File: config.mk
export PLATFORM = asap7
export DESIGN_NAME = pcie_rx
export DESIGN_NICKNAME = d
export VERILOG_FILES = /design/src/rtl/pcie_pkg.sv /design/src/rtl/pcie_rx_fifo.sv /design/src/rtl/pcie_rx.sv
export SDC_FILE = /design/constraint.sdc
export NUM_CORES = 1
export LEC_CHECK = 0
export BUFFER_PORTS_ARGS = -buffer_cell BUFx2_ASAP7_75t_R
export CAP_MARGIN = 20
export CORE_ASPECT_RATIO = 1.4
export CORE_UTILIZATION = 25
export CORNER = TC
export CTS_BUF_LIST = BUFx16f_ASAP7_75t_R
export CTS_CLUSTER_SIZE = 14
export DETAILED_ROUTE_END_ITERATION = 10
export SLEW_MARGIN = 30
export SYNTH_ARGS = -nofsm -noshare
export SYNTH_HDL_FRONTEND = slang
export SYNTH_SLANG_ARGS = --single-unit
File: constraint.sdc
# times in ps, capacitances in fF
create_clock -name clk -period 820 [get_ports clk]
set_clock_uncertainty 15 [all_clocks]
set_input_delay 82 -clock clk [delete_from_list [all_inputs] [get_ports clk]]
set_output_delay 82 -clock clk [all_outputs]
set_load 0.5 [all_outputs]
File: src/rtl/pcie_pkg.sv
// Shared constants for the two-lane receive block: FSM state codes and the
// threshold values loaded at reset.
package pcie_pkg;

    localparam logic [2:0] ST_RESET  = 3'd0;
    localparam logic [2:0] ST_INIT   = 3'd1;
    localparam logic [2:0] ST_IDLE   = 3'd2;
    localparam logic [2:0] ST_ACTIVE = 3'd3;
    localparam logic [2:0] ST_ERROR  = 3'd4;

    // Thresholds in force until the first INIT programs new ones.
    localparam logic [1:0] UMBRAL_IN_DEF  = 2'd1;
    localparam logic [2:0] UMBRAL_OUT_DEF = 3'd2;

endpackage

File: src/rtl/pcie_rx_fifo.sv
// Synchronous FIFO with a combinational head and an occupancy count.
// The owner guarantees that push never happens while full and that pop
// never happens while empty, so no guarding is done here.
module rx_fifo
    import pcie_pkg::*;
#(
    parameter int DATA_W = 6,
    parameter int DEPTH  = 4
) (
    input  logic                     clk,
    input  logic                     reset_L,
    input  logic                     push,
    input  logic [DATA_W-1:0]        data_in,
    input  logic                     pop,
    output logic [DATA_W-1:0]        head,
    output logic [$clog2(DEPTH):0]   count
);

    localparam int AW = $clog2(DEPTH);

    logic [DATA_W-1:0] mem [DEPTH];
    logic [AW-1:0]     wr_ptr;
    logic [AW-1:0]     rd_ptr;

    // Pointers wrap naturally because DEPTH is a power of two.
    always_ff @(posedge clk or negedge reset_L) begin
        if (!reset_L) begin
            wr_ptr <= '0;
            rd_ptr <= '0;
            count  <= '0;
        end else begin
            if (push) wr_ptr <= wr_ptr + 1'b1;
            if (pop)  rd_ptr <= rd_ptr + 1'b1;
            if (push && !pop)
                count <= count + 1'b1;
            else if (pop && !push)
                count <= count - 1'b1;
        end
    end

    // Payload storage carries no reset; only the pointers define validity.
    always_ff @(posedge clk) begin
        if (push) mem[wr_ptr] <= data_in;
    end

    assign head = mem[rd_ptr];

endmodule

File: src/rtl/pcie_rx.sv
// Two-lane receive buffer: each lane fills its own input FIFO, a round-robin
// arbiter merges them one word per cycle into an output FIFO, and the
// consumer reads through a registered data_out/valid_out port.
module pcie_rx
    import pcie_pkg::*;
#(
    parameter int DATA_W    = 6,
    parameter int IN_DEPTH  = 4,
    parameter int OUT_DEPTH = 8
) (
    input  logic              clk,
    input  logic              reset_L,
    input  logic              init,
    input  logic [1:0]        umbral_in,
    input  logic [2:0]        umbral_out,
    input  logic [DATA_W-1:0] data_in0,
    input  logic [DATA_W-1:0] data_in1,
    input  logic              push0,
    input  logic              push1,
    output logic              pause0,
    output logic              pause1,
    input  logic              pop_out,
    output logic [DATA_W-1:0] data_out,
    output logic              valid_out,
    output logic              active_out,
    output logic              idle_out,
    output logic              error_out
);

    localparam int IN_CW  = $clog2(IN_DEPTH) + 1;
    localparam int OUT_CW = $clog2(OUT_DEPTH) + 1;

    logic [2:0]        state;
    logic [2:0]        state_nxt;
    logic [1:0]        umb_in;
    logic [2:0]        umb_out;
    logic              last_lane;

    logic [IN_CW-1:0]  count0;
    logic [IN_CW-1:0]  count1;
    logic [OUT_CW-1:0] count_o;
    logic [DATA_W-1:0] head0;
    logic [DATA_W-1:0] head1;
    logic [DATA_W-1:0] head_o;

    logic              run;
    logic              ne0, ne1, ne_o;
    logic              full0, full1;
    logic              ovf0, ovf1;
    logic              wr0, wr1;
    logic [IN_CW-1:0]  in_thresh;
    logic [OUT_CW-1:0] out_thresh;
    logic              move;
    logic              sel1;
    logic              rd0, rd1;
    logic [DATA_W-1:0] mv_data;
    logic              pop_hit;

    assign run   = (state == ST_IDLE) || (state == ST_ACTIVE);
    assign ne0   = (count0 != '0);
    assign ne1   = (count1 != '0);
    assign ne_o  = (count_o != '0);
    assign full0 = (count0 == IN_CW'(IN_DEPTH));
    assign full1 = (count1 == IN_CW'(IN_DEPTH));

    // A push into a full lane is lost even if the arbiter drains that lane
    // on the same edge; it is reported as overflow instead.
    assign ovf0 = run && push0 && full0;
    assign ovf1 = run && push1 && full1;
    assign wr0  = run && push0 && !full0;
    assign wr1  = run && push1 && !full1;

    assign in_thresh  = IN_CW'(IN_DEPTH) - IN_CW'(umb_in);
    assign out_thresh = OUT_CW'(OUT_DEPTH) - OUT_CW'(umb_out);

    // Lane 1 wins when it is the only one waiting, or when both wait and
    // lane 0 was served last.
    assign sel1    = ne1 && (!ne0 || !last_lane);
    assign move    = run && (count_o < out_thresh) && (ne0 || ne1);
    assign rd0     = move && !sel1;
    assign rd1     = move && sel1;
    assign mv_data = sel1 ? head1 : head0;
    assign pop_hit = pop_out && ne_o;

    rx_fifo #(.DATA_W(DATA_W), .DEPTH(IN_DEPTH)) u_fifo0 (
        .clk     (clk),
        .reset_L (reset_L),
        .push    (wr0),
        .data_in (data_in0),
        .pop     (rd0),
        .head    (head0),
        .count   (count0)
    );

    rx_fifo #(.DATA_W(DATA_W), .DEPTH(IN_DEPTH)) u_fifo1 (
        .clk     (clk),
        .reset_L (reset_L),
        .push    (wr1),
        .data_in (data_in1),
        .pop     (rd1),
        .head    (head1),
        .count   (count1)
    );

    rx_fifo #(.DATA_W(DATA_W), .DEPTH(OUT_DEPTH)) u_fifo_out (
        .clk     (clk),
        .reset_L (reset_L),
        .push    (move),
        .data_in (mv_data),
        .pop     (pop_hit),
        .head    (head_o),
        .count   (count_o)
    );

    // Next-state logic; overflow takes precedence over the idle/active swap.
    always_comb begin
        state_nxt = state;
        case (state)
            ST_RESET:  state_nxt = ST_INIT;
            ST_INIT:   if (!init) state_nxt = ST_IDLE;
            ST_IDLE: begin
                if (ovf0 || ovf1)            state_nxt = ST_ERROR;
                else if (ne0 || ne1 || ne_o) state_nxt = ST_ACTIVE;
            end
            ST_ACTIVE: begin
                if (ovf0 || ovf1)               state_nxt = ST_ERROR;
                else if (!(ne0 || ne1 || ne_o)) state_nxt = ST_IDLE;
            end
            ST_ERROR:  if (init) state_nxt = ST_INIT;
            default:   state_nxt = ST_RESET;
        endcase
    end

    // State register.
    always_ff @(posedge clk or negedge reset_L) begin
        if (!reset_L) state <= ST_RESET;
        else          state <= state_nxt;
    end

    // Thresholds follow the inputs for as long as the FSM sits in INIT.
    always_ff @(posedge clk or negedge reset_L) begin
        if (!reset_L) begin
            umb_in  <= UMBRAL_IN_DEF;
            umb_out <= UMBRAL_OUT_DEF;
        end else if (state == ST_INIT) begin
            umb_in  <= umbral_in;
            umb_out <= umbral_out;
        end
    end

    // Remember which lane was served last; starting at lane 1 gives lane 0
    // the first turn.
    always_ff @(posedge clk or negedge reset_L) begin
        if (!reset_L)  last_lane <= 1'b1;
        else if (move) last_lane <= sel1;
    end

    // Backpressure is registered, so it lags the occupancy by one cycle.
    always_ff @(posedge clk or negedge reset_L) begin
        if (!reset_L) begin
            pause0 <= 1'b0;
            pause1 <= 1'b0;
        end else begin
            pause0 <= (count0 >= in_thresh);
            pause1 <= (count1 >= in_thresh);
        end
    end

    // Read port: a pop on an empty FIFO just drops valid and holds the data.
    always_ff @(posedge clk or negedge reset_L) begin
        if (!reset_L) begin
            data_out  <= '0;
            valid_out <= 1'b0;
        end else begin
            valid_out <= pop_hit;
            if (pop_hit) data_out <= head_o;
        end
    end

    assign active_out = (state == ST_ACTIVE);
    assign idle_out   = (state == ST_IDLE);
    assign error_out  = (state == ST_ERROR);

endmodule

==> results of run 1 <==
## area by class of cell
type	instances	area (µm²)	share of cell area, %
clock buffer	19	6.09	5.46
multi-input combinational	472	47.4	42.4
clock inverter	13	0.904	0.810
inverter	81	3.57	3.20
tie	42	1.84	1.65
tap	174	5.07	4.55
timing repair buffer	37	2.86	2.56
sequential	138	43.9	39.3
## per-stage QoR
step | total power [W] | hold slack [ps] | util, % | instance area, µm² | worst slack (ps)
floorplan | 0.000961 | 40.3 | - | 101 | 464
finish | 0.00126 | 26.6 | 28.3 | 112 | 424
detailed placement | 0.00100 | 48.1 | 26.4 | 104 | 430
CTS | 0.00126 | 27.4 | 28.2 | 111 | 428
global placement | 0.000998 | 47.4 | 26.4 | 104 | 433
global route | 0.00130 | 26.6 | 28.3 | 112 | 414
## power by group through the flow
stage               logic (W)  clock network [W]  registers (W)
global route         0.000560           0.000267       0.000475
floorplan            0.000515                  0       0.000446
global placement     0.000520                  0       0.000477
CTS                  0.000526           0.000260       0.000474
detailed placement   0.000523                  0       0.000478
finish               0.000532           0.000257       0.000467
## registers in the layout (all words and copies together) (netlist names), 2 cells and up
signal and count:
u_fifo1.count 3, u_fifo_out.count 4, u_fifo1.mem 24, u_fifo1.wr_ptr 2
u_fifo_out.rd_ptr 3, u_fifo0.count 3, u_fifo1.rd_ptr 2, u_fifo0.wr_ptr 2
u_fifo0.mem 24, data_out 6, u_fifo0.rd_ptr 2, u_fifo_out.wr_ptr 3
state 3, u_fifo_out.mem 48, umb_in 2, umb_out 3
## layout by cell type (no fill, tap or decap), types with 2 or more instances in the layout
master	synthesis	layout
AOI21x1	2	2
AND4x1	5	5
INVx1	79	82
BUFx2	26	34
NAND3x1	2	2
OA211x2	44	44
XOR2x2	2	2
INVx2	2	8
XNOR2x2	15	15
NAND2x1	148	148
OR3x1	26	26
BUFx16f	0	19
MAJx2	3	3
AO21x1	27	27
INVx5	0	3
TIEHIx1	1	42
AND2x2	5	5
OAI21x1	7	7
DFFASRHQNx1	42	42
AND3x1	17	17
OR5x1	11	11
AO32x1	2	2
DFFHQNx1	96	96
AO22x1	2	2
OR2x2	7	7
NOR2x1	18	18
OR4x1	13	13
BUFx6f	12	2
OA21x2	106	106
AOI22x1	2	2
OAI22x1	2	2
## how the worst max path moves through the flow
stage	cells past startpoint	end	slack (ps)	from
2_1_floorplan	9	u_fifo_out.count[2]	464	u_fifo0.count[1]
3_3_place_gp	8	u_fifo_out.count[2]	433	u_fifo_out.count[1]
3_5_place_dp	8	u_fifo_out.count[2]	430	u_fifo_out.count[1]
4_1_cts	8	u_fifo_out.count[2]	428	u_fifo_out.count[1]
5_1_grt	8	u_fifo_out.count[2]	414	u_fifo_out.count[1]
6_report	8	u_fifo_out.count[2]	424	u_fifo_out.count[1]
## layer usage
layer / vias to the layer above / track usage (%) / share of wire [%]
M1: 2525 / - / -
M2: 3465 / 9.61 / 40
M3: 194 / 9.64 / 53
M4: 40 / 1.22 / 4.3
M5: 0 / 1.58 / 2.8
M6: 0 / 0 / 0
M7: - / 0 / 0
## cells by family after synthesis
group | count (synthesis)
flops | 138
xor+xnor | 18
other cells | 1
fa+ha+maj | 4
compound gates | 196
simple gates | 254
buf+inv | 127
## critical path: cells and delay by family (launching register included)
kind | cells | cell delay [ps]
XOR/XNOR | 1 | 23
flip-flops | 1 | 82
AND/OR/NAND/NOR | 4 | 166
buffers and inverters | 1 | 31
adder cells (fa/ha/maj) | 1 | 36
AO/OA/AOI/OAI | 1 | 23
==> reports/qor.tcl, run 1 <==
set qor(route.final.wire_length_um) 1740
set qor(worstHoldPathType) {input port to flip-flop}
set qor(cts_htree_levels) 4
set qor(combinational_family_with_the_most_area_after_synthesis) {simple AND/OR/NAND/NOR gates}
set qor(grtUsageTotal_pct) 4.54
set qor(crit-reg2reg-launch) {u_fifo_out.count[1]}
set qor(synth_area_leader_cell) {DFFHQNx1}
set qor(drt_iter0_drc) 99
set qor(hold_path_end) {umb_out[0]}
set qor(critPathCaptureType) {flip-flop}
set qor(synthesis.yosys.warnings) 1
set qor(grt_pass1_vias) 5744
set qor(power_frac_clock_pct) 20.5
set qor(dpl.hpwl_um) 1220
set qor(post_route_cells_drive_above_1_share_pct) 31.5
set qor(maximum_single_stage_delay_on_the_critical_path_ps) 82
set qor(cp_startpoint_kind) {flip-flop}
set qor(post_synth_inst_count) 738
set qor(die_span_in_y_um) 25.6
set qor(worst_pin_slew_ps) 207
set qor(instances_no_fill) 976
set qor(status) {completed}
set qor(initial_utilization_pct) 25.2
set qor(setup-tns-final_ps) 0
set qor(via_per_inst) 6.38
set qor(critPathMaxFanout) 11
set qor(worst_ep_arrival_time_ps) 426
set qor(hold_path_depth) 2
set qor(synth_sequential_area_ratio_pct) 44.3
set qor(worstPathCellList) {AND4x1 -> OR2x2 -> INVx2 -> OR4x1 -> FAx1 -> OR5x1 -> OA21x2 -> XOR2x2}
set qor(cts_setup_buffers) 0
set qor(num_io_pins) 35
set qor(synth-xor-area-share_pct) 2.92
set qor(netSwitchingFraction_pct) 34.8
set qor(criticalPathCategory) {flip-flop to flip-flop}
set qor(clk_latency_ps) 62
set qor(numPortBuffers) 34
set qor(pwr-share-comb_pct) 42.3
set qor(mappedNetlistArea_um2) 99.2
set qor(num-nets-final) 813
set qor(hold_path_start) {umbral_out[0]}
set qor(gpl.final_weighted_congestion) 0.526
set qor(synth_seq_cells) 138
set qor(synthesized_area_per_cell_um2) 0.134
set qor(synth_adder_area_share_pct) 0.602
set qor(finalSetupViolCount) 0
set qor(total_leakage_power_nw) 83.7
set qor(drv_cap) 0
set qor(fp.coreArea_um2) 394
set qor(detail-route-antenna-nets) 0
set qor(row_count) 87
set qor(final_worst_path_period_share_pct) 48.3
set qor(clockRootBuffer) {BUFx16f}
set qor(clock-sinks) 138
set qor(route.m4.wl_um) 75
set qor(cts_hold_repair.buffers) 0
set qor(slew_viol_final) 0
set qor(die_width_um) 18.8
set qor(timing.critical_path.required_ps) 849
set qor(synth.most_common_cell) {NAND2x1}
set qor(antenna_cells_inserted) 0
set qor(dr.pass1.iters) 3
set qor(cts_inserted_buffers) 17
set qor(synth_compound_area_share_pct) 21.0
set qor(final_hold_viol_count) 0
set qor(seqPwrFrac_pct) 37.2
set qor(grt_start_max_net_pins) 52
set qor(power_report.internal_total_w) 0.000819
set qor(grt.overflow.total) 0
set qor(vdd_drop_max_uv) 2680
set qor(cts_tree) {done}
set qor(m3WireLength_um) 915
set qor(netSwitchingPower_w) 0.000437
set qor(timing.reg2reg.setup_slack_ps) 424
set qor(layout_min_cycle_time_ps) 396
set qor(cell_with_the_largest_stage_delay_on_the_worst_path) {DFFASRHQNx1}
set qor(unrepaired_setup_endpoints_after_global_routing) {false}
set qor(yosys-top-cells-area) {DFFHQNx1 28%, DFFASRHQNx1 16%, NAND2x1 13%}
set qor(synth_top_cells_by_count) {148 x NAND2x1, 106 x OA21x2, 96 x DFFHQNx1, 79 x INVx1, 44 x OA211x2}
set qor(area_delta_synth_final_pct) 12.5
set qor(fmaxAchievable_mhz) 2520
set qor(placedCellCount) 942
set qor(wirelength_m2_um) 701
set qor(first_pass_grt_wire_length_um) 2830
set qor(vias) 6224
set qor(post_synth_and_or_nand_nor_area_fraction_pct) 23.2
set qor(ff2ff_path_depth) 8
set qor(rr_endpoint) {u_fifo_out.count[2]}
set qor(fill_cell_count) 1791
set qor(synth_top_area_share_pct) 28.2
set qor(clk_path_buf_depth) 2
set qor(die_area_um2) 482
set qor(synth_async_reset_ratio_pct) 30.4
set qor(worst_setup_hold_path_clk_slew_ps) 12
set qor(max-slew-margin-rel_pct) 35.4
set qor(most_instantiated_flip_flop_cell_in_the_synthesis_netlist) {DFFHQNx1}
set qor(power-per-cell-area_mw_per_mm2) 11300
set qor(synth_cell_types) 36
set qor(drcViolationCount) 0
set qor(post_cts.resized_instances) 0
set qor(routedWlPerCell_um) 1.78
Note: power is estimated with default switching activity, not from simulation.
==> run 2, diff against run 1 <==
Clock period 820 ps to 344 ps, I/O delays scaled along.
==> reports/qor.tcl, run 2 (synthesized netlist as in run 1, its figures left out) <==
set qor(status) {completed}
set qor(max-slew-margin-rel_pct) 62.8 ;# +27 points
set qor(drt_iter0_drc) 147 ;# +48%
set qor(first_pass_grt_wire_length_um) 2920 ;# +3.4%
set qor(vias) 6482 ;# +4.1%
set qor(antenna_cells_inserted) 0 ;# unchanged
set qor(cp_startpoint_kind) {flip-flop}
set qor(numPortBuffers) 34 ;# unchanged
set qor(final_hold_viol_count) 0 ;# unchanged
set qor(critPathCaptureType) {flip-flop}
set qor(post_route_cells_drive_above_1_share_pct) 37.0 ;# +5.4 points
set qor(worstHoldPathType) {input port to flip-flop}
set qor(fmaxAchievable_mhz) 2970 ;# +18%
set qor(unrepaired_setup_endpoints_after_global_routing) {false}
set qor(biggestRegsByFlops) {u_fifo_out.mem (48), u_fifo0.mem (24), u_fifo1.mem (24)}
set qor(fill_cell_count) 1768 ;# -1.3%
set qor(final_worst_path_period_share_pct) 97.9 ;# +50 points
set qor(finalSetupViolCount) 0 ;# unchanged
set qor(grtUsageTotal_pct) 4.66 ;# +0.11 points
set qor(clk_path_buf_depth) 2 ;# unchanged
set qor(gpl.final_weighted_congestion) 0.521 ;# -1.0%
set qor(dpl_worst_slack_ps) 17.9 ;# -412 ps
set qor(instances_no_fill) 1040 ;# +6.6%
set qor(final_core_utilization_pct) 30.3 ;# +2.0 points
set qor(drcViolationCount) 0 ;# unchanged
set qor(cts_setup_buffers) 0 ;# unchanged
set qor(criticalPathCategory) {flip-flop to flip-flop}
set qor(num_io_pins) 35 ;# unchanged
set qor(row_count) 87 ;# unchanged
set qor(grt_start_max_net_pins) 52 ;# unchanged
set qor(cts_tree) {done}
set qor(critPathMaxFanout) 3 ;# -8
set qor(largest-register) {u_fifo_out.mem}
set qor(post-layout-total-power_w) 0.00310 ;# +150%
set qor(dpl.hpwl_um) 1240 ;# +1.8%
set qor(die_span_in_y_um) 25.6 ;# unchanged
set qor(detail-route-antenna-nets) 0 ;# unchanged
set qor(grt_pass1_vias) 6093 ;# +6.1%
set qor(slew_viol_final) 0 ;# unchanged
set qor(initial_utilization_pct) 25.2 ;# unchanged
set qor(final_cell_mix) {148 x NAND2x1, 106 x OA21x2, 96 x DFFHQNx1}
set qor(die_width_um) 18.8 ;# unchanged
set qor(grt.overflow.total) 0 ;# unchanged
set qor(fp.coreArea_um2) 394 ;# unchanged
set qor(layout_min_cycle_time_ps) 337 ;# -59.5 ps
set qor(routedWlPerCell_um) 1.69 ;# -5.2%
set qor(cts_htree_levels) 4 ;# unchanged
set qor(power-per-cell-area_mw_per_mm2) 25900 ;# +130%
set qor(timing.critical_path.required_ps) 369 ;# -480 ps
set qor(worst_pin_slew_ps) 119 ;# -87.9 ps
set qor(die_area_um2) 482 ;# unchanged
set qor(cts_inserted_buffers) 17 ;# unchanged
set qor(m3WireLength_um) 925 ;# +1.1%
set qor(route.m4.wl_um) 79 ;# +5.3%
set qor(num-nets-final) 877 ;# +7.9%
set qor(hold-worst-slack_ps) 0.128 ;# -26.5 ps
set qor(clockRootBuffer) {BUFx16f}
set qor(worst_ep_arrival_time_ps) 362 ;# -64 ps
set qor(clock-sinks) 138 ;# unchanged
set qor(layout_setup_ws_ps) 7.16 ;# -417 ps
set qor(largest_register_ffs) 48 ;# unchanged
set qor(wirelength_m2_um) 708 ;# +1.0%
set qor(dr.pass1.iters) 3 ;# unchanged
set qor(vdd_drop_max_uv) 6950 ;# +160%
set qor(placedCellCount) 977 ;# +3.7%
set qor(area_delta_synth_final_pct) 20.4
set qor(clk_latency_ps) 65 ;# +4 ps
set qor(drv_cap) 0 ;# unchanged
set qor(most_frequent_standard_cell_in_the_layout_excluding_fill_and_tap_cells) {NAND2x1}
set qor(worst_setup_hold_path_clk_slew_ps) 13 ;# +2 ps
set qor(total_leakage_power_nw) 93.0 ;# +11%
set qor(route.final.wire_length_um) 1760 ;# +0.98%
set qor(via_per_inst) 6.23 ;# -2.3%
==> run 2: cell count changes in the layout (fill, tap and decap cells not counted), moves of 3 or more <==
cell          change
BUFx2            +29
BUFx3            +28
BUFx6f            +5
CKINVDCx6p67      +4
INVx1             -3
INVx2             -7
INVx6             +3
==> run 2: worst paths after layout <==
check / endpoint / start / slack, ps / cells after the start
setup / recovery: u_fifo_out.count[2] / u_fifo_out.count[3] / 7 / 8
hold / removal: u_fifo0.mem[0][0] / data_in0[0] / 0.1 / 3
setup reg to reg: u_fifo_out.count[2] / u_fifo_out.count[3] / 7 / 8
hold reg to reg: u_fifo_out.count[3] / u_fifo_out.count[3] / 50 / 1
max in group asynchronous: last_lane / reset_L / 237 / 6
min in group asynchronous: pause0 / reset_L / 16 / 5
==> run 2: routing by layer <==
metal / share of wire, % / vias up / global-route usage, %
M7: 0 / - / 0
M6: 0 / 0 / 0
M5: 2.6 / 0 / 1.56
M4: 4.5 / 38 / 1.13
M3: 53 / 185 / 10.0
M2: 40 / 3607 / 9.86
M1: - / 2652 / -
==> run 2: area by class of cell <==
cell class	count	area, µm²	share of cell area, %
clock buffer	17	5.45	4.56
timing repair buffer	101	8.68	7.26
sequential	138	43.9	36.7
inverter	81	3.59	3.00
clock inverter	15	3.44	2.88
tap	174	5.07	4.25
multi-input combinational	472	47.5	39.8
tie	42	1.84	1.54
==> run 2: report_power, final <==
group	total (W)	switching, W	leakage (nW)	internal (W)
sequential	0.00106	0.000177	29.0	0.000879
combinational	0.00140	0.000656	52.9	0.000744
clock	0.000639	0.000267	11.1	0.000372
==> run 2: what timing repair did <==
item | 4_1_cts | 5_1_grt
hold endpoints to repair | 81 | 22
resized for setup | 0 | 0
hold buffers | 26 | 3
==> run 2: worst max-delay path, cell delays in order (launching register included) <==
cell	delay, ps
DFFASRHQNx1	70
AND4x1	39
OR2x2	27
INVx3	7
OR4x1	47
FAx1	34
OR5x1	30
OA21x2	22
XOR2x2	22
==> run 2: stage by stage <==
stage / setup TNS [ps] / instance area [µm²]
2_1_floorplan: -8.28 / 101
3_3_place_gp: 0 / 108
3_5_place_dp: 0 / 108
4_1_cts: 0 / 119
5_1_grt: 0 / 119
6_report: 0 / 119
==> run 3, diff against run 2 <==
Settings changed: CELL_PAD_IN_SITES_DETAIL_PLACEMENT set to 0, CELL_PAD_IN_SITES_GLOBAL_PLACEMENT set to 1, PLACE_DENSITY_LB_ADDON set to 0.1.
==> reports/qor.tcl, run 3 (synthesized netlist as in run 1, its figures left out) <==
set qor(antenna_cells_inserted) 0 ;# unchanged
set qor(worstSetupStartpoint) {u_fifo0.count[2]}
set qor(worst_ep_arrival_time_ps) 355 ;# -7 ps
set qor(vias) 6581 ;# +1.5%
set qor(timing.reg2reg.setup_slack_ps) 14 ;# +7 ps
set qor(status) {completed}
set qor(grt_pass1_vias) 6276 ;# +3.0%
set qor(vdd_drop_max_uv) 5210 ;# -25%
set qor(worst_pin_slew_ps) 121 ;# +2.43 ps
set qor(drv_cap) 0 ;# unchanged
set qor(routedWlPerCell_um) 1.98 ;# +17%
set qor(most_frequent_standard_cell_in_the_layout_excluding_fill_and_tap_cells) {NAND2x1}
set qor(initial_utilization_pct) 25.2 ;# unchanged
set qor(grt.overflow.total) 0 ;# unchanged
set qor(clockRootBuffer) {BUFx16f}
set qor(criticalPathCategory) {flip-flop to flip-flop}
set qor(post_cts.resized_instances) 0 ;# unchanged
set qor(drt_iter0_drc) 87 ;# -41%
set qor(max-slew-margin-rel_pct) 62.1 ;# -0.76 points
set qor(gpl.final_weighted_congestion) 0.522 ;# +0.25%
set qor(hold_path_start) {data_in0[1]}
set qor(cts_tree) {done}
set qor(hold_path_depth) 3 ;# unchanged
set qor(worst_path_dominant_cell_family) {simple AND/OR/NAND/NOR gates}
set qor(area_delta_synth_final_pct) 18.1
set qor(final_cell_mix) {148 x NAND2x1, 106 x OA21x2, 96 x DFFHQNx1}
set qor(fmaxAchievable_mhz) 3030 ;# +2.2%
set qor(row_count) 87 ;# unchanged
set qor(grtUsageTotal_pct) 5.48 ;# +0.82 points
set qor(critPathMaxFanout) 13 ;# +10
set qor(power-per-cell-area_mw_per_mm2) 26200 ;# +1.1%
set qor(post_route_cells_drive_above_1_share_pct) 36.9 ;# -0.043 points
set qor(dpl_worst_slack_ps) 20.4 ;# +2.40 ps
set qor(die_width_um) 18.8 ;# unchanged
set qor(die_span_in_y_um) 25.6 ;# unchanged
set qor(crit-reg2reg-launch) {u_fifo0.count[2]}
set qor(slew_viol_final) 0 ;# unchanged
set qor(worstPathCellList) {AND3x4 -> AND2x4 -> OR4x1 -> FAx1 -> OR5x1 -> OA21x2 -> XOR2x2}
set qor(first_pass_grt_wire_length_um) 3280 ;# +12%
set qor(total_leakage_power_nw) 92.0 ;# -1.1%
set qor(dpl.hpwl_um) 1470 ;# +18%
set qor(numPortBuffers) 34 ;# unchanged
set qor(worst_setup_hold_path_clk_slew_ps) 12 ;# about the same
set qor(critical_path_depth) 7 ;# -1
set qor(cts_htree_levels) 4 ;# unchanged
set qor(biggestRegsByFlops) {u_fifo_out.mem (48), u_fifo0.mem (24), u_fifo1.mem (24)}
set qor(cp_startpoint_kind) {flip-flop}
set qor(final_hold_viol_count) 0 ;# unchanged
set qor(ff2ff_path_depth) 7 ;# -1
set qor(num-nets-final) 878 ;# +0.11%
set qor(critPathCaptureType) {flip-flop}
set qor(finalSetupViolCount) 0 ;# unchanged
set qor(route.final.wire_length_um) 2060 ;# +17%
set qor(cts_setup_buffers) 0 ;# unchanged
set qor(clk_path_buf_depth) 2 ;# unchanged
set qor(cts_hold_repair.buffers) 29 ;# +12%
set qor(dr.pass1.iters) 4 ;# +1
set qor(timing.critical_path.required_ps) 370 ;# about the same
set qor(clk_latency_ps) 62 ;# -3 ps
set qor(largest_register_ffs) 48 ;# unchanged
set qor(maximum_single_stage_delay_on_the_critical_path_ps) 62 ;# -8 ps
set qor(final_worst_path_period_share_pct) 95.8 ;# -2.1 points
set qor(grt_start_max_net_pins) 52 ;# unchanged
set qor(layout_setup_ws_ps) 14.4 ;# +7.20 ps
set qor(via_per_inst) 6.32 ;# +1.4%
set qor(die_area_um2) 482 ;# unchanged
set qor(drcViolationCount) 0 ;# unchanged
set qor(layout_min_cycle_time_ps) 330 ;# -7.20 ps
set qor(cell_with_the_largest_stage_delay_on_the_worst_path) {DFFASRHQNx1}
set qor(largest-register) {u_fifo_out.mem}
set qor(detail-route-antenna-nets) 0 ;# unchanged
set qor(cts_inserted_buffers) 17 ;# unchanged
set qor(worstHoldPathType) {input port to flip-flop}
set qor(rr_endpoint) {u_fifo_out.count[2]}
set qor(unrepaired_setup_endpoints_after_global_routing) {false}
set qor(fp.coreArea_um2) 394 ;# unchanged
set qor(hold-worst-slack_ps) 4.16 ;# +4.04 ps
set qor(hold_path_end) {u_fifo0.mem[2][1]}
set qor(critPathBufInv) 0 ;# -1
set qor(num_io_pins) 35 ;# unchanged
set qor(clock-sinks) 138 ;# unchanged
## run 3: changes by cell type in the layout (fill, tap and decap cells not counted)
cell / previous run / this run
CKINVDCx6p67: 4 / 0
BUFx12f: 2 / 0
INVx4: 1 / 2
INVx1: 79 / 80
CKINVDCx8: 1 / 0
INVx3: 2 / 4
INVx5: 1 / 5
INVx6: 4 / 1
BUFx6f: 7 / 9
CKINVDCx5p33: 2 / 0
CKINVDCx10: 1 / 0
INVx2: 1 / 4
BUFx3: 29 / 30
## run 3: cell type report
cell class	instances	area, µm²
Clock buffer	17	5.45
Timing Repair Buffer	102	8.53
Fill cell	1786	277
Clock inverter	15	1.24
Inverter	81	3.59
Tie cell	42	1.84
Tap cell	174	5.07
Sequential cell	138	43.9
Multi-Input combinational cell	472	47.5
## run 3: worst register-to-register path: cells and delay by family, from the launching register on
family / cells / stage delay, ps
and+or+nand+nor: 4 / 152
DFF: 1 / 62
adders and majority gates: 1 / 36
AOI/OAI and AO/OA: 1 / 22
xor gates and xnor gates: 1 / 22
## run 3: worst max-delay path by stage
stage	endpoint	slack, ps
final	u_fifo_out.count[2]	14
after global routing	u_fifo_out.count[2]	8
after CTS	u_fifo_out.count[2]	14
after detailed placement	u_fifo_out.count[2]	20
after global placement	u_fifo_out.count[2]	22
after floorplan	u_fifo_out.count[2]	-8
## run 3: metrics by stage
step / power (W) / instances / area (µm²) / util (%) / setup TNS [ps]
floorplan: 0.00229 / 779 / 101 / - / -8.28
global placement: 0.00249 / 980 / 108 / 27.5 / 0
detailed placement: 0.00250 / 980 / 108 / 27.5 / 0
CTS: 0.00310 / 1041 / 117 / 29.7 / 0
global route: 0.00320 / 1041 / 117 / 29.7 / 0
finish: 0.00307 / 1041 / 117 / 29.7 / 0
## run 3: routing by layer
| layer | routed length (µm) | up-vias | global-route usage (%) |
|---|---|---|---|
| M1 | - | 2654 | - |
| M2 | 832 | 3697 | 11.4 |
| M3 | 1100 | 193 | 11.8 |
| M4 | 88 | 37 | 1.46 |
| M5 | 43 | 0 | 1.78 |
| M6 | 0 | 0 | 0 |
| M7 | 0 | - | 0 |
## run 3: power by group
group          switching [W]  leakage, nW  internal (W)
Combinational       0.000674         52.8      0.000745
Sequential          0.000176         29.0      0.000880
Clock               0.000236         10.1      0.000356
Total                0.00109         92.0       0.00198
